===== config.mk =====
export PLATFORM = ihp-sg13g2
export DESIGN_NAME = bus_sequencer_flat
export DESIGN_NICKNAME = d
export VERILOG_FILES = /design/src/rtl/bus_sequencer_if.sv /design/src/rtl/bus_sequencer.sv /design/src/flat_wrapper.sv
export SDC_FILE = /design/constraint.sdc
export NUM_CORES = 1
export LEC_CHECK = 0
export BUFFER_PORTS_ARGS = -buffer_cell sg13g2_buf_2
export CAP_MARGIN = 20
export CORE_MARGIN = 20
export CORE_UTILIZATION = 25
export DETAILED_ROUTE_END_ITERATION = 8
export GPL_TIMING_DRIVEN = 1
export PLACE_DENSITY = 0.47
export SLEW_MARGIN = 25
export SYNTH_ARGS = -nofsm -noshare
export SYNTH_HDL_FRONTEND = slang
export SYNTH_SLANG_ARGS = --single-unit

===== constraint.sdc =====
create_clock -name clock -period 1 [get_ports clock]
set_input_delay 0.05 -clock clock [delete_from_list [all_inputs] [get_ports clock]]
set_output_delay 0.05 -clock clock [all_outputs]
set_load 0.01 [all_outputs]

===== src/rtl/bus_sequencer_if.sv =====
// Handshake and control bundle between the instruction sequencer and the
// common-bus datapath (IR, PC, register file, A/B operands, ALU).
`default_nettype none

interface bus_sequencer_if;
  logic [7:0] ir;
  logic       alu_zero;
  logic       mem_ack;
  logic       mem_req;
  logic [2:0] bus_sel;
  logic       pc_load_en;
  logic       pc_src;
  logic       ir_load_en;
  logic       rf_write_read;
  logic [1:0] rf_address;
  logic       a_load_en;
  logic       b_load_en;
  logic [2:0] alu_op;
  logic       z_flag;
  logic       halted;
  logic       fault;
  logic       illegal_op;

  modport master (
    input  ir, alu_zero, mem_ack,
    output mem_req, bus_sel, pc_load_en, pc_src, ir_load_en, rf_write_read,
           rf_address, a_load_en, b_load_en, alu_op, z_flag, halted, fault,
           illegal_op
  );

  modport slave (
    output ir, alu_zero, mem_ack,
    input  mem_req, bus_sel, pc_load_en, pc_src, ir_load_en, rf_write_read,
           rf_address, a_load_en, b_load_en, alu_op, z_flag, halted, fault,
           illegal_op
  );
endinterface

`default_nettype wire


===== src/rtl/bus_sequencer.sv =====
// +--------------------------------------------------------------------------+
// | Module  : bus_sequencer                                                  |
// | Desc    : fetch/decode/execute control FSM for the 8-bit common-bus CPU  |
// |           with memory-request timeout. Optional macro SEQ_STEP_EN adds   |
// |           a single-step input gating each instruction fetch.             |
// | Revision: 1.0                                                            |
// +--------------------------------------------------------------------------+
`default_nettype none

module bus_sequencer #(
  parameter int TIMEOUT_CYCLES  = 16,
  parameter bit HALT_ON_ILLEGAL = 1'b0
) (
  input  logic            clock,
  input  logic            reset,
`ifdef SEQ_STEP_EN
  input  logic            step,
`endif
  bus_sequencer_if.master bus
);

  typedef enum logic [3:0] {
    S_FETCH  = 4'd0,
    S_DECODE = 4'd1,
    S_RD_A   = 4'd2,
    S_RD_B   = 4'd3,
    S_EXEC   = 4'd4,
    S_WB     = 4'd5,
    S_MOV_WB = 4'd6,
    S_IMM    = 4'd7,
    S_HALT   = 4'd8
  } state_t;

  localparam logic [3:0] c_op_nop  = 4'h0;
  localparam logic [3:0] c_op_ldi  = 4'h1;
  localparam logic [3:0] c_op_mov  = 4'h2;
  localparam logic [3:0] c_op_jmp  = 4'h3;
  localparam logic [3:0] c_op_jz   = 4'h4;
  localparam logic [3:0] c_op_halt = 4'h7;

  localparam logic [2:0] c_bus_mem = 3'd2;
  localparam logic [2:0] c_bus_rf  = 3'd3;
  localparam logic [2:0] c_bus_alu = 3'd4;

  localparam logic [7:0] c_tmo_last = 8'(TIMEOUT_CYCLES - 1);

  state_t     state_q, state_d;
  logic       z_flag_q, z_flag_d;
  logic       fault_q, fault_d;
  logic [7:0] tmo_cnt_q, tmo_cnt_d;

  logic       w_fetch_go;
  logic       w_mem_req;
  logic       w_timeout;
  logic [3:0] w_opc;
  logic [1:0] w_rd;
  logic [1:0] w_rs;

  logic [2:0] w_bus_sel;
  logic       w_pc_load_en;
  logic       w_pc_src;
  logic       w_ir_load_en;
  logic       w_rf_write_read;
  logic [1:0] w_rf_address;
  logic       w_a_load_en;
  logic       w_b_load_en;
  logic [2:0] w_alu_op;
  logic       w_illegal_op;

  assign w_opc = bus.ir[7:4];
  assign w_rd  = bus.ir[3:2];
  assign w_rs  = bus.ir[1:0];

`ifdef SEQ_STEP_EN
  // Once a step pulse has launched a request, hold it until ack or timeout.
  logic step_armed_q;
  logic step_armed_d;

  assign w_fetch_go   = step_armed_q | step;
  assign step_armed_d = (state_q == S_FETCH) && w_fetch_go && !bus.mem_ack && !w_timeout;

  always_ff @(posedge clock) begin
    if (reset) begin
      step_armed_q <= 1'b0;
    end else begin
      step_armed_q <= step_armed_d;
    end
  end
`else
  assign w_fetch_go = 1'b1;
`endif

  assign w_mem_req = ((state_q == S_FETCH) && w_fetch_go) || (state_q == S_IMM);
  assign w_timeout = w_mem_req && !bus.mem_ack && (tmo_cnt_q == c_tmo_last);
  assign tmo_cnt_d = (w_mem_req && !bus.mem_ack) ? tmo_cnt_q + 8'd1 : 8'd0;

  always_ff @(posedge clock) begin
    if (reset) begin
      state_q   <= S_FETCH;
      z_flag_q  <= 1'b0;
      fault_q   <= 1'b0;
      tmo_cnt_q <= 8'd0;
    end else begin
      state_q   <= state_d;
      z_flag_q  <= z_flag_d;
      fault_q   <= fault_d;
      tmo_cnt_q <= tmo_cnt_d;
    end
  end

  always_comb begin
    state_d         = state_q;
    z_flag_d        = z_flag_q;
    fault_d         = fault_q;
    w_bus_sel       = 3'd0;
    w_pc_load_en    = 1'b0;
    w_pc_src        = 1'b0;
    w_ir_load_en    = 1'b0;
    w_rf_write_read = 1'b0;
    w_rf_address    = 2'd0;
    w_a_load_en     = 1'b0;
    w_b_load_en     = 1'b0;
    w_alu_op        = 3'd0;
    w_illegal_op    = 1'b0;

    case (state_q)
      S_FETCH: begin
        if (w_mem_req && bus.mem_ack) begin
          w_bus_sel    = c_bus_mem;
          w_ir_load_en = 1'b1;
          w_pc_load_en = 1'b1;
          state_d      = S_DECODE;
        end
      end
      S_DECODE: begin
        if (bus.ir[7]) begin
          state_d = S_RD_A;
        end else begin
          case (w_opc)
            c_op_nop:  state_d = S_FETCH;
            c_op_ldi:  state_d = S_IMM;
            c_op_mov:  state_d = S_RD_A;
            c_op_jmp:  state_d = S_IMM;
            c_op_jz:   state_d = S_IMM;
            c_op_halt: state_d = S_HALT;
            default: begin
              w_illegal_op = 1'b1;
              state_d      = HALT_ON_ILLEGAL ? S_HALT : S_FETCH;
            end
          endcase
        end
      end
      S_RD_A: begin
        w_rf_address = bus.ir[7] ? w_rd : w_rs;
        state_d      = bus.ir[7] ? S_RD_B : S_MOV_WB;
      end
      S_RD_B: begin
        // rd value read in RD_A is on the bus now; rs read is launched.
        w_rf_address = w_rs;
        w_bus_sel    = c_bus_rf;
        w_a_load_en  = 1'b1;
        state_d      = S_EXEC;
      end
      S_EXEC: begin
        w_bus_sel   = c_bus_rf;
        w_b_load_en = 1'b1;
        w_alu_op    = bus.ir[6:4];
        state_d     = S_WB;
      end
      S_WB: begin
        w_alu_op        = bus.ir[6:4];
        w_bus_sel       = c_bus_alu;
        w_rf_address    = w_rd;
        w_rf_write_read = 1'b1;
        z_flag_d        = bus.alu_zero;
        state_d         = S_FETCH;
      end
      S_MOV_WB: begin
        w_bus_sel       = c_bus_rf;
        w_rf_address    = w_rd;
        w_rf_write_read = 1'b1;
        state_d         = S_FETCH;
      end
      S_IMM: begin
        if (bus.mem_ack) begin
          w_bus_sel = c_bus_mem;
          state_d   = S_FETCH;
          case (w_opc)
            c_op_ldi: begin
              w_rf_write_read = 1'b1;
              w_rf_address    = w_rd;
              w_pc_load_en    = 1'b1;
            end
            c_op_jmp: begin
              w_pc_load_en = 1'b1;
              w_pc_src     = 1'b1;
            end
            c_op_jz: begin
              w_pc_load_en = 1'b1;
              w_pc_src     = z_flag_q;
            end
            default: ;
          endcase
        end
      end
      S_HALT: ;
      default: state_d = S_FETCH;
    endcase

    // An ack in the final allowed cycle takes priority over the timeout.
    if (w_timeout) begin
      fault_d = 1'b1;
      state_d = S_HALT;
    end
  end

  assign bus.mem_req       = w_mem_req;
  assign bus.bus_sel       = w_bus_sel;
  assign bus.pc_load_en    = w_pc_load_en;
  assign bus.pc_src        = w_pc_src;
  assign bus.ir_load_en    = w_ir_load_en;
  assign bus.rf_write_read = w_rf_write_read;
  assign bus.rf_address    = w_rf_address;
  assign bus.a_load_en     = w_a_load_en;
  assign bus.b_load_en     = w_b_load_en;
  assign bus.alu_op        = w_alu_op;
  assign bus.z_flag        = z_flag_q;
  assign bus.halted        = (state_q == S_HALT);
  assign bus.fault         = fault_q;
  assign bus.illegal_op    = w_illegal_op;

endmodule

`default_nettype wire


===== src/flat_wrapper.sv =====
// flat-port wrapper written by rule: the top's interface ports become plain ports
module bus_sequencer_flat 
#(
  parameter int TIMEOUT_CYCLES  = 16,
  parameter bit HALT_ON_ILLEGAL = 1'b0
)
  (clock, reset, bus_ir, bus_alu_zero, bus_mem_ack, bus_mem_req, bus_bus_sel, bus_pc_load_en, bus_pc_src, bus_ir_load_en, bus_rf_write_read, bus_rf_address, bus_a_load_en, bus_b_load_en, bus_alu_op, bus_z_flag, bus_halted, bus_fault, bus_illegal_op);
  bus_sequencer_if bus_i ();
  input  logic clock;
  input  logic reset;
  input wire logic [$bits(bus_i.ir)-1:0] bus_ir;
  input wire logic [$bits(bus_i.alu_zero)-1:0] bus_alu_zero;
  input wire logic [$bits(bus_i.mem_ack)-1:0] bus_mem_ack;
  output wire logic [$bits(bus_i.mem_req)-1:0] bus_mem_req;
  output wire logic [$bits(bus_i.bus_sel)-1:0] bus_bus_sel;
  output wire logic [$bits(bus_i.pc_load_en)-1:0] bus_pc_load_en;
  output wire logic [$bits(bus_i.pc_src)-1:0] bus_pc_src;
  output wire logic [$bits(bus_i.ir_load_en)-1:0] bus_ir_load_en;
  output wire logic [$bits(bus_i.rf_write_read)-1:0] bus_rf_write_read;
  output wire logic [$bits(bus_i.rf_address)-1:0] bus_rf_address;
  output wire logic [$bits(bus_i.a_load_en)-1:0] bus_a_load_en;
  output wire logic [$bits(bus_i.b_load_en)-1:0] bus_b_load_en;
  output wire logic [$bits(bus_i.alu_op)-1:0] bus_alu_op;
  output wire logic [$bits(bus_i.z_flag)-1:0] bus_z_flag;
  output wire logic [$bits(bus_i.halted)-1:0] bus_halted;
  output wire logic [$bits(bus_i.fault)-1:0] bus_fault;
  output wire logic [$bits(bus_i.illegal_op)-1:0] bus_illegal_op;
  assign bus_i.ir = bus_ir;
  assign bus_i.alu_zero = bus_alu_zero;
  assign bus_i.mem_ack = bus_mem_ack;
  assign bus_mem_req = bus_i.mem_req;
  assign bus_bus_sel = bus_i.bus_sel;
  assign bus_pc_load_en = bus_i.pc_load_en;
  assign bus_pc_src = bus_i.pc_src;
  assign bus_ir_load_en = bus_i.ir_load_en;
  assign bus_rf_write_read = bus_i.rf_write_read;
  assign bus_rf_address = bus_i.rf_address;
  assign bus_a_load_en = bus_i.a_load_en;
  assign bus_b_load_en = bus_i.b_load_en;
  assign bus_alu_op = bus_i.alu_op;
  assign bus_z_flag = bus_i.z_flag;
  assign bus_halted = bus_i.halted;
  assign bus_fault = bus_i.fault;
  assign bus_illegal_op = bus_i.illegal_op;
  bus_sequencer #(.TIMEOUT_CYCLES(TIMEOUT_CYCLES), .HALT_ON_ILLEGAL(HALT_ON_ILLEGAL)) u_core (.clock(clock), .reset(reset), .bus(bus_i));
endmodule

== After elaboration in Yosys (flattened, before gate mapping) ==
Cells that the tools add are included.

* Register bits after elaboration: 14
* Bits in latches: 0
* Memory bits (writable): 0
* Bits in read-only memories: 0
* Input port bits: 12
* Output and inout port bits: 19
* Logic and storage cells: 74
* Memories kept: 0

* Add/subtract/negate cells: 1
* Multipliers: 0
* Div/mod/pow operators: 0
* $lt $le $gt $ge: 0
* Eq/ne operators: 19
* Shifts and indexed selects: 0
* Mux-type cells: 31
* Bitwise logic cells: 2
* Reduce and logical (&&, ||, !) cells: 16

{| class="wikitable"
|+ Operators by type and width
! kind !! number
|-
| 4-bit one-hot mux with 7 select lines || 1
|-
| 4-bit by 3-bit equality test with 1-bit output (second input constant) || 6
|-
| 4-bit by 2-bit equality test with 1-bit output (second input constant) || 4
|-
| 4-bit two-way mux || 4
|-
| 1-bit two-way mux || 13
|-
| 3-bit one-hot mux with 4 select lines || 1
|-
| 4-bit one-hot mux with 3 select lines || 1
|-
| 2-bit two-way mux || 5
|-
| 8-bit by 1-bit adder with 8-bit output (second input constant) || 1
|-
| 4-bit by 1-bit equality test with 1-bit output (second input constant) || 2
|-
| 8-bit by 4-bit equality test with 1-bit output (second input constant) || 1
|-
| 4-bit logical NOT || 2
|-
| 2-bit one-hot mux with 4 select lines || 1
|-
| 2-bit OR reduction || 4
|-
| 3-bit two-way mux || 2
|-
| 3-bit by 2-bit inequality test with 1-bit output (second input constant) || 2
|-
| 1-bit one-hot mux with 2 select lines || 3
|-
| 3-bit AND reduction || 2
|-
| 3-bit OR reduction || 2
|-
| 6-bit OR reduction || 1
|-
| 4-bit equality test (second input constant) || 1
|-
| 2-bit inequality test (second input constant) || 2
|-
| 1-bit logical AND || 3
|-
| 2-bit by 1-bit inequality test with 1-bit output (second input constant) || 1
|-
| other kinds (3) || 4
|}

== Longest topological paths before layout ==
Gate-level depths: netlist (run 1).

* Word-level depth: 6
* Gate-level depth with buffers: 6
* Mapped depth without buffers: 4

== Worst setup path after synthesis (run 1) ==
No wires, ideal clock.

* Path kind: flip-flop to flip-flop
* Start: register u_core.state_q[1]
* End: register u_core.state_q[0]
* Setup time: 0.127 ns
* Data arrival time: 0.800 ns
* Data required time: 0.873 ns
* Setup slack: 0.072 ns
* Cell stages (with the launch flop): 7
* Path buffers: 2
* Clock period less this slack: 0.928 ns
* Cells stage by stage: dfrbpq_1 > buf_2 > and3_1 > nor2_1 > or4_1 > buf_4 > o21ai_1

* Longest elaborated chain between the ends: 5
* Elaborated cells on any way between the ends: 17
* Classes of those cells: 8 x eq/ne; 1 x mux; 1 x bitwise; 7 x reduce/logical

{| class="wikitable"
|+ RTL lines
! item !! line !! text
|-
| start: declaration || bus_sequencer.sv:47 || <nowiki>state_t state_q, state_d;</nowiki>
|-
| start signal: assignment || bus_sequencer.sv:104 || <nowiki>state_q <= state_d;</nowiki>
|-
| 4-bit by 3-bit equality test with 1-bit output or 4-bit logical NOT (tied branches) || bus_sequencer.sv:93, bus_sequencer.sv:126 ||
|-
| 1-bit logical OR || bus_sequencer.sv:93 || <nowiki>assign w_mem_req = ((state_q == S_FETCH) && w_fetch_go) || (state_q == S_IMM);</nowiki>
|-
| 1-bit logical AND (on tied branches) || bus_sequencer.sv:128, bus_sequencer.sv:94 ||
|-
| 2-bit inequality test (no source line) or 1-bit logical AND (tied branches) || n/a ||
|-
| 3-bit AND reduction (no source line) or 2-bit OR reduction (tied branches) || n/a ||
|}

Parallel ways exist; a longest one is shown, timed or not.
A chain may end at the register's enable or synchronous reset.

== Worst setup path after layout (run 1) ==
* Start: register u_core.state_q[0]
* End: register u_core.tmo_cnt_q[3]

* Longest elaborated chain between the ends: 5
* Elaborated cells on any way between the ends: 6
* Classes of those cells: 1 x eq/ne; 1 x bitwise; 4 x reduce/logical

{| class="wikitable"
|+ RTL lines
! item !! line !! text
|-
| 4-bit by 3-bit equality test with 1-bit output or 4-bit logical NOT (tied branches) || bus_sequencer.sv:93 ||
|-
| 1-bit logical OR (*) || bus_sequencer.sv:93 ||
|-
| 1-bit logical AND (*) || bus_sequencer.sv:95 || <nowiki>assign tmo_cnt_d = (w_mem_req && !bus.mem_ack) ? tmo_cnt_q + 8'd1 : 8'd0;</nowiki>
|-
| 1-bit NOT (no source line) (*) || n/a ||
|-
| 2-bit OR reduction (no source line) (*) || n/a ||
|-
| end signal: assignment || bus_sequencer.sv:107 || <nowiki>tmo_cnt_q <= tmo_cnt_d;</nowiki>
|-
| end: declaration || bus_sequencer.sv:50 || <nowiki>logic [7:0] tmo_cnt_q, tmo_cnt_d;</nowiki>
|}

Mark *: on every way between the ends. The rest lies on a longest branch, timed or not.

==> results of run 1 <==
==> how the worst min path moves through the flow <==
stage                                           endpoint  start
after floorplan            u_core.bus.fault$_SDFFE_PP0P_  reset
after global placement    u_core.bus.z_flag$_SDFFE_PP0P_  reset
after detailed placement  u_core.bus.z_flag$_SDFFE_PP0P_  reset
after CTS                 u_core.bus.z_flag$_SDFFE_PP0P_  reset
after global routing       u_core.bus.fault$_SDFFE_PP0P_  reset
final                      u_core.bus.fault$_SDFFE_PP0P_  reset
==> sequential cells by signal (all words and copies together), names as in the netlist <==
| register | count |
|---|---|
| u_core.state_q | 4 |
| u_core.bus.fault | 1 |
| u_core.tmo_cnt_q | 8 |
| u_core.bus.z_flag | 1 |
==> through the flow <==
stage | setup WS [ps] | instance area [µm²] | utilization, %
2_1_floorplan | 72.46 | 1996 | -
3_3_place_gp | 27.28 | 2344 | 32.45
3_5_place_dp | 14.97 | 2344 | 32.45
4_1_cts | -47.36 | 2453 | 33.95
5_1_grt | -116.7 | 2636 | 36.49
6_report | -54.38 | 2636 | 36.49
==> worst max-delay path, stage by stage, from the launching register on <==
cell and delay [ps]:
dfrbpq_2 230, buf_1 90, nor3_2 90, buf_2 110, nor2_1 50, or4_1 200
buf_8 110, nor2_1 60
==> Yosys cell counts (3+ instances only) <==
library cell	count	area, µm²
nor4_1	4	43.55
nand2_1	7	50.80
xnor2_1	4	58.06
nand2b_1	4	36.29
a21oi_1	7	63.50
nor2_1	21	152.4
nor2b_1	7	63.50
nor3_1	5	45.36
buf_1	4	29.03
nand3_1	4	36.29
dfrbpq_1	14	685.8
mux2_1	3	54.43
a22oi_1	4	43.39
inv_1	9	48.99
xor2_1	5	72.58
and2_1	7	63.50
or4_1	3	43.55
o21ai_1	11	99.79
==> kinds of logic after synthesis <==
| kind of cell | Yosys count | share of synthesized area [%] |
|---|---|---|
| buffers and inverters | 17 | 7.062 |
| AOI/OAI and AO/OA | 25 | 13.07 |
| muxes | 3 | 2.863 |
| DFF | 14 | 36.07 |
| other | 1 | 0.3817 |
| and+or+nand+nor | 70 | 33.69 |
| xor gates and xnor gates | 9 | 6.871 |
==> what timing repair did <==
item	in CTS	in global routing
pin swaps	1	10
endpoints found under the hold margin	0	0
setup buffers	3	8
setup endpoints to repair	10	29
gates resized for setup	10	26
==> power by group through the flow <==
| stage | Sequential, mW | Clock (mW) | Combinational, mW |
|---|---|---|---|
| floorplan | 0.857 | 0 | 0.420 |
| global placement | 0.880 | 0 | 0.654 |
| detailed placement | 0.880 | 0 | 0.660 |
| CTS | 0.867 | 0.239 | 0.714 |
| global route | 0.876 | 0.251 | 0.965 |
| finish | 0.873 | 0.223 | 0.882 |
==> area by class of cell <==
cell class,instances,area [µm²]
sequential,14,691.3
clock buffer,3,43.55
tie,14,101.6
fill,487,4589
timing repair buffer,62,616.9
inverter,9,50.80
multi-input combinational,107,1132
==> per-layer routing <==
metal,up-vias,share of wire [%],wire [µm]
Metal3,8,44,1897
Metal5,-,0,0
Metal4,0,0.62,27
Metal2,500,56,2408
Metal1,613,-,-
==> results.cfg, run 1 <==
[global_routing]
antenna_found_initial = 0
track_usage_pct = 3.725
grt_pass1_wl_mm = 6.818
metal2_usage_pct = 9.462
metal4_usage_pct = 0
grt-ovfl-total = 0
grt_pass1_vias = 1122
grt_busiest_layer = Metal2
grt_max_degree = 9
use_metal3_pct = 5.885

[worst_hold_path]
min_path_cells = 2
hold_path_class = in2reg

[timing]
slew_headroom_pct = 93.01
fmax_mhz = 948.4
hold_violations = 0
hold_slack_ps = 27.53
worstMarginPinSlew_ps = 175.2
period_needed_ps = 1054
fin_setup_tns_ps = -436.1
final.period_utilization_pct = 105.4
fin_ws_ps = -54.38
finalClockSkew_ps = 2.990
fanout_violations = 0
rsz0062_at_grt = yes
slew_viol_final = 0
setup_violations = 13

[floorplanning]
start_util_pct = 26.32
taps = 0
pin_count = 31
dieArea_um2 = 16180
coreArea_um2 = 7225
die_y_um = 127.2
rows = 22
die_w_um = 127.2

[setup_path]
worstRegToRegCells = 7
startpoint_type = flop
critPathCapture = u_core.tmo_cnt_q[3]$_SDFF_PP0_
r2r-start = u_core.state_q[0]$_SDFFE_PP0P_
arrival_ps = 1110
critPathKind = reg2reg
cp-startpoint = u_core.state_q[0]$_SDFFE_PP0P_
worstPathMaxFanout = 8
cp-end-kind = flop
worstPathRequired_ps = 1050
timing.rr.end = u_core.tmo_cnt_q[3]$_SDFF_PP0_
reg2reg_slack_ps = -50

[layout]
fin_cells = 209
syn_to_final_growth_pct = 38.64
fin_nets = 223
final_cell_mix = 38 x buf_2, 18 x buf_1, 14 x nor2_1, 14 x tiehi
diodes = 0
layout_commonest_cell = buf_2
drive_gt1_share_pct = 32.06

[logic_synthesis]
synth_top_flop_cell = dfrbpq_1
synthesis.area_um2 = 1901
synth-seq-cells = 14
syn_inst = 139
yosysSeqAreaShare_pct = 36.07
yosysWarnings = 1
synth_cell_types = 30
avgSynthCellArea_um2 = 13.68

[clocking]
ctsHoldBuffers = 0
clockBufferDepth = 2
cts_buffers = 3
cts-root-buf = buf_4
h-tree-depth = 1
clock_latency_ps = 180
cts_sinks = 14
cts_tree = built
clk_pin_slew_ps = 50

[pwr]
peakVddDrop_v = 0.008958
p_clk_share_pct = 11.3
power_density_nw_per_um2 = 750.1
p_int_mw = 1.400
power_frac_seq_pct = 44.1
combPwrFrac_pct = 44.6
finalPower_mw = 1.978
power.switching_mw = 0.5770
power.share.switching_pct = 29.18
p_leak_nw = 298.0

[outcome]
outcome = complete, but fails checks
violations = setup timing

[placement]
dp_cells = 195
port-buffer-count = 30
hpwl_mm = 3.529
gp_congestion = 0.4707

[drt]
dr_total_vias = 1121
antenna_left = 0
drtIter0Drc = 41
drc = 0
via_per_inst = 5.364
postRouteWirelength_mm = 4.333
drt_first_pass_iters = 4
wl_per_cell_um = 20.73

[flow_run]
drv_cap = 0
Note: power is estimated with default switching activity, not from simulation.
==> run 2: changes to the inputs <==
Settings changed: SETUP_SLACK_MARGIN from default to 0.5.
==> run 2 against run 1 <==
- the run still ends with setup timing unresolved
- clock skew is 1.5 ps lower
- critical path depth is the same
- utilization increased by 1.5 points
- register-to-register slack better by 90 ps
- highest routed layer unchanged
==> results.cfg, run 2 (synthesized netlist as in run 1, its figures left out) <==
[outcome]
outcome = complete, but fails checks
violations = setup timing

[floorplanning]
die_w_um = 127.2
pin_count = 31
die_y_um = 127.2
dieArea_um2 = 16180
coreArea_um2 = 7225
taps = 0
start_util_pct = 26.32
rows = 22

[flow_run]
drv_cap = 0

[clocking]
ctsHoldBuffers = 0
cts_sinks = 14
cts_buffers = 3
clock_latency_ps = 170
cts_tree = built
clk_pin_slew_ps = 50
cts-root-buf = buf_4
clockBufferDepth = 2
h-tree-depth = 1

[timing]
fanout_violations = 0
fin_ws_ps = -12.39
final.period_utilization_pct = 101.2
rsz0062_at_grt = yes
slew_viol_final = 0
finalClockSkew_ps = 1.499
period_needed_ps = 1012
hold_slack_ps = 28.75
worstMarginPinSlew_ps = 174.6
fmax_mhz = 987.8
hold_violations = 0
slew_headroom_pct = 93.04
setup_violations = 2

[pwr]
power.share.switching_pct = 29.36
power_density_nw_per_um2 = 725.8
finalPower_mw = 1.991
peakVddDrop_v = 0.01195
p_int_mw = 1.406
power_frac_seq_pct = 44.1
p_leak_nw = 289.4
combPwrFrac_pct = 44.0
power.switching_mw = 0.5846
p_clk_share_pct = 11.9

[layout]
final_cell_mix = 42 x buf_2, 15 x nor2_2, 15 x buf_1
layout_commonest_cell = buf_2
largest_reg_flops = 8
syn_to_final_growth_pct = 44.27
fin_nets = 224
fin_cells = 211
largestRegisters = u_core.tmo_cnt_q (8), u_core.state_q (4)
diodes = 0
design_area_um2 = 2743
drive_gt1_share_pct = 43.13
regMostFlops = u_core.tmo_cnt_q

[setup_path]
startpoint_type = flop
critPathCapture = bus_bus_sel[1]
worstPathRequired_ps = 950
reg2reg_slack_ps = 40
worstRegToRegCells = 6
cp-end-kind = primary output
r2r-start = u_core.state_q[2]$_SDFFE_PP0P_
cp-startpoint = u_core.state_q[1]$_SDFFE_PP0P_
arrival_ps = 960
worstPathMaxFanout = 5
timing.rr.end = u_core.tmo_cnt_q[2]$_SDFF_PP0_
critPathKind = reg2out

[global_routing]
grt-ovfl-total = 0
antenna_found_initial = 0
grt_max_degree = 9
grt_pass1_vias = 1168
grt_pass1_wl_mm = 7.077
track_usage_pct = 3.796

[placement]
hpwl_mm = 3.428
dp_cells = 190
pre_cts_ws_ps = 47.12
gp_congestion = 0.4888
port-buffer-count = 30
post_dp_cell_area_um2 = 2371

[drt]
drc = 0
postRouteWirelength_mm = 4.465
via_per_inst = 5.156
dr_total_vias = 1088
antenna_left = 0
drtIter0Drc = 55
route.metal4.wl_um = 39
drt_first_pass_iters = 4
routed-wl-metal3_mm = 1.710
wl_metal2_mm = 2.716
wl_per_cell_um = 21.16

[worst_hold_path]
hold_path_class = in2reg
min_path_cells = 2
-- run 2: power by group through the flow --
| stage | clock network (mW) | registers [mW] | logic (mW) |
|---|---|---|---|
| floorplan | 0 | 0.867 | 0.487 |
| global route | 0.263 | 0.884 | 0.963 |
| CTS | 0.247 | 0.876 | 0.835 |
| detailed placement | 0 | 0.879 | 0.664 |
| global placement | 0 | 0.882 | 0.668 |
| finish | 0.236 | 0.878 | 0.877 |
-- run 2: cell type report --
| cell class | instances | area [µm²] |
|---|---|---|
| sequential | 14 | 696.7 |
| timing repair buffer | 63 | 629.6 |
| clock buffer | 4 | 50.80 |
| fill | 496 | 4482 |
| tie | 14 | 101.6 |
| multi-input combinational | 107 | 1214 |
| inverter | 9 | 50.80 |
-- run 2: layer usage --
metal   share of wire, %  vias up  global-route usage (%)
Metal1                 -      613                       -
Metal2                61      464                   10.56
Metal3                38       11                   5.305
Metal4              0.87        0                       0
Metal5                 0        -                       0
-- run 2: worst min path at each step --
| stage | start | endpoint | slack [ps] |
|---|---|---|---|
| 6_report | reset | u_core.bus.z_flag$_SDFFE_PP0P_ | 30 |
| 4_1_cts | reset | u_core.bus.fault$_SDFFE_PP0P_ | 30 |
| 3_3_place_gp | reset | u_core.bus.z_flag$_SDFFE_PP0P_ | 210 |
| 5_1_grt | reset | u_core.bus.z_flag$_SDFFE_PP0P_ | 40 |
| 3_5_place_dp | reset | u_core.bus.fault$_SDFFE_PP0P_ | 210 |
| 2_1_floorplan | reset | u_core.bus.fault$_SDFFE_PP0P_ | 100 |
-- run 2: stage by stage --
stage | utilization (%) | setup TNS [ps]
after floorplan | - | 0
after global routing | 37.97 | -557.0
after CTS | 36.97 | -19.43
final | 37.97 | -21.47
after global placement | 32.82 | 0
after detailed placement | 32.82 | 0
-- run 2: worst max-delay path, cell delays in order (launching register included) --
cell and delay (ps):
dfrbpq_2 220, buf_8 90, buf_2 70, buf_2 70, and2_1 70, o21ai_1 110
a21oi_2 70, buf_2 90
-- run 2: timing repair --
item | 4_1_cts | 5_1_grt
setup buffers | 11 | 6
pin swaps | 14 | 5
gates resized for setup | 38 | 10
setup endpoints to repair | 33 | 33
==> run 3: changes to the inputs <==
Settings changed: CAP_MARGIN 20 to default, GPL_TIMING_DRIVEN 1 to 0.
Clock period 1 ns to 1.3 ns, I/O delays scaled along.
==> run 3 against run 2 <==
- the run now ends clean
- register-to-register slack improved by 190 ps
- final area rose by 13%
- global-route usage is 0.40 points higher
- flip-flop and latch count unchanged
- sequential power fell by 25%
- routed wire length up 12%
- final cell count rose by 7.1%
- power shrank 10%
- setup slack better by 240 ps
- largest power group is now combinational cells
==> results.cfg, run 3 (synthesized netlist as in run 1, its figures left out) <==
[pwr]
p_leak_nw = 279.1
power_density_nw_per_um2 = 577.1
finalPower_mw = 1.793
peakVddDrop_v = 0.001538

[clocking]
cts_buffers = 3
clk_pin_slew_ps = 50
ctsHoldBuffers = 0
cts_tree = built
cts-root-buf = buf_4
h-tree-depth = 1
cts_sinks = 14
clockBufferDepth = 2
clock_latency_ps = 180

[floorplanning]
taps = 0
start_util_pct = 26.32
rows = 22
die_w_um = 127.2
dieArea_um2 = 16180
pin_count = 31
coreArea_um2 = 7225
die_y_um = 127.2

[drt]
drc = 0
antenna_left = 0
postRouteWirelength_mm = 4.994
drtIter0Drc = 79
route.metal4.wl_um = 60
via_per_inst = 5.301
routed-wl-metal3_mm = 2.219
drt_first_pass_iters = 4
wl_per_cell_um = 22.10
dr_total_vias = 1198
wl_metal2_mm = 2.713

[setup_path]
arrival_ps = 1130
startpoint_type = flop
cp_top_family = simple AND/OR/NAND/NOR gates
worstPathMaxFanout = 8
cp-startpoint = u_core.state_q[1]$_SDFFE_PP0P_
worstPathCellList = buf_8, buf_16, and3_1, nor2_2, or4_1, buf_8, buf_16, o21ai_1
reg2reg_slack_ps = 230
crit_buf_inv = 4
critical_path.max_stage_delay_ps = 200
critPathCapture = u_core.state_q[0]$_SDFFE_PP0P_
cp-end-kind = flop
worstPathRequired_ps = 1360
critPathKind = reg2reg
worstRegToRegCells = 8
worst-path-stages = 8
slowest_stage = dfrbpq_2
timing.rr.end = u_core.state_q[0]$_SDFFE_PP0P_
r2r-start = u_core.state_q[1]$_SDFFE_PP0P_

[layout]
design_area_um2 = 3106
syn_to_final_growth_pct = 63.36
drive_gt1_share_pct = 39.38
regMostFlops = u_core.tmo_cnt_q
fin_nets = 239
layout_commonest_cell = buf_2
largest_reg_flops = 8
diodes = 0
final_cell_mix = 35 x buf_2, 28 x buf_1, 15 x nor2_2
largestRegisters = u_core.tmo_cnt_q (8), u_core.state_q (4)

[flow_run]
drv_cap = 0

[placement]
post_dp_cell_area_um2 = 2366
hpwl_mm = 3.549
port-buffer-count = 30
gp_congestion = 0.4896

[timing]
setup_violations = 0
hold_slack_ps = 34.97
final.period_utilization_pct = 82.32
period_needed_ps = 1070
fmax_mhz = 934.4
fanout_violations = 0
hold_violations = 0
slew_viol_final = 0
rsz0062_at_grt = yes
worstMarginPinSlew_ps = 172.1
slew_headroom_pct = 93.14
finalClockSkew_ps = 3.346
fin_setup_tns_ps = 0

[global_routing]
grt-ovfl-total = 0
grt_pass1_wl_mm = 7.624
antenna_found_initial = 0
grt_pass1_vias = 1193
track_usage_pct = 4.197
grt_max_degree = 9

[outcome]
outcome = complete, no violations

[worst_hold_path]
hold_path_class = in2reg
## run 3: cell types whose count changed in the layout (fill, tap and decap cells not counted), sizes merged
cell | previous run | this run
buf | 67 | 82
## run 3: how the worst min path moves through the flow
stage           from                        endpoint  cells after the start
6_report       reset  u_core.bus.z_flag$_SDFFE_PP0P_                      2
3_5_place_dp   reset  u_core.bus.z_flag$_SDFFE_PP0P_                      2
3_3_place_gp   reset   u_core.bus.fault$_SDFFE_PP0P_                      2
4_1_cts        reset  u_core.bus.z_flag$_SDFFE_PP0P_                      2
5_1_grt        reset   u_core.bus.fault$_SDFFE_PP0P_                      2
2_1_floorplan  reset   u_core.bus.fault$_SDFFE_PP0P_                      1
## run 3: routing by layer
metal	track usage, %	share of wire, %	vias up
Metal4	0	1.2	0
Metal3	6.420	44	20
Metal2	10.94	54	531
Metal5	0	0	-
Metal1	-	-	647
## run 3: layout make-up
cell class	count	area, µm²
plain buffers	8	163.3
clock buffers	4	50.80
fillers	455	4119
inverters	9	52.62
multi-input cells	107	1217
flip-flops and latches	14	689.5
tie cells	14	101.6
repair buffers	70	831.0
## run 3: stage by stage
| stage | cells | utilization [%] | setup WS [ps] |
|---|---|---|---|
| CTS | 221 | 40.08 | 237.1 |
| finish | 226 | 42.99 | 229.8 |
| global placement | 182 | 32.04 | 312.7 |
| floorplan | 152 | - | 413.1 |
| global route | 226 | 42.99 | 171.0 |
| detailed placement | 189 | 32.75 | 22.32 |
## run 3: timing repair
| item | in CTS | in global routing |
|---|---|---|
| pin swaps | 14 | 16 |
| setup buffers | 28 | 5 |
| endpoints found under the setup margin | 31 | 31 |
| hold endpoints to repair | 0 | 0 |
| gates resized for setup | 39 | 25 |
## run 3: where the power goes
part           switching [mW]  internal, mW
logic                   0.407         0.539
clock network          0.0943        0.0940
registers              0.0196         0.638
total                   0.521          1.27
## run 3: worst register-to-register path: cells and delay by family (launching register included)
family	cells	stage delay (ps)
AO/OA/AOI/OAI	1	80
buffers and inverters	4	310
flip-flops	1	200
AND/OR/NAND/NOR	3	360
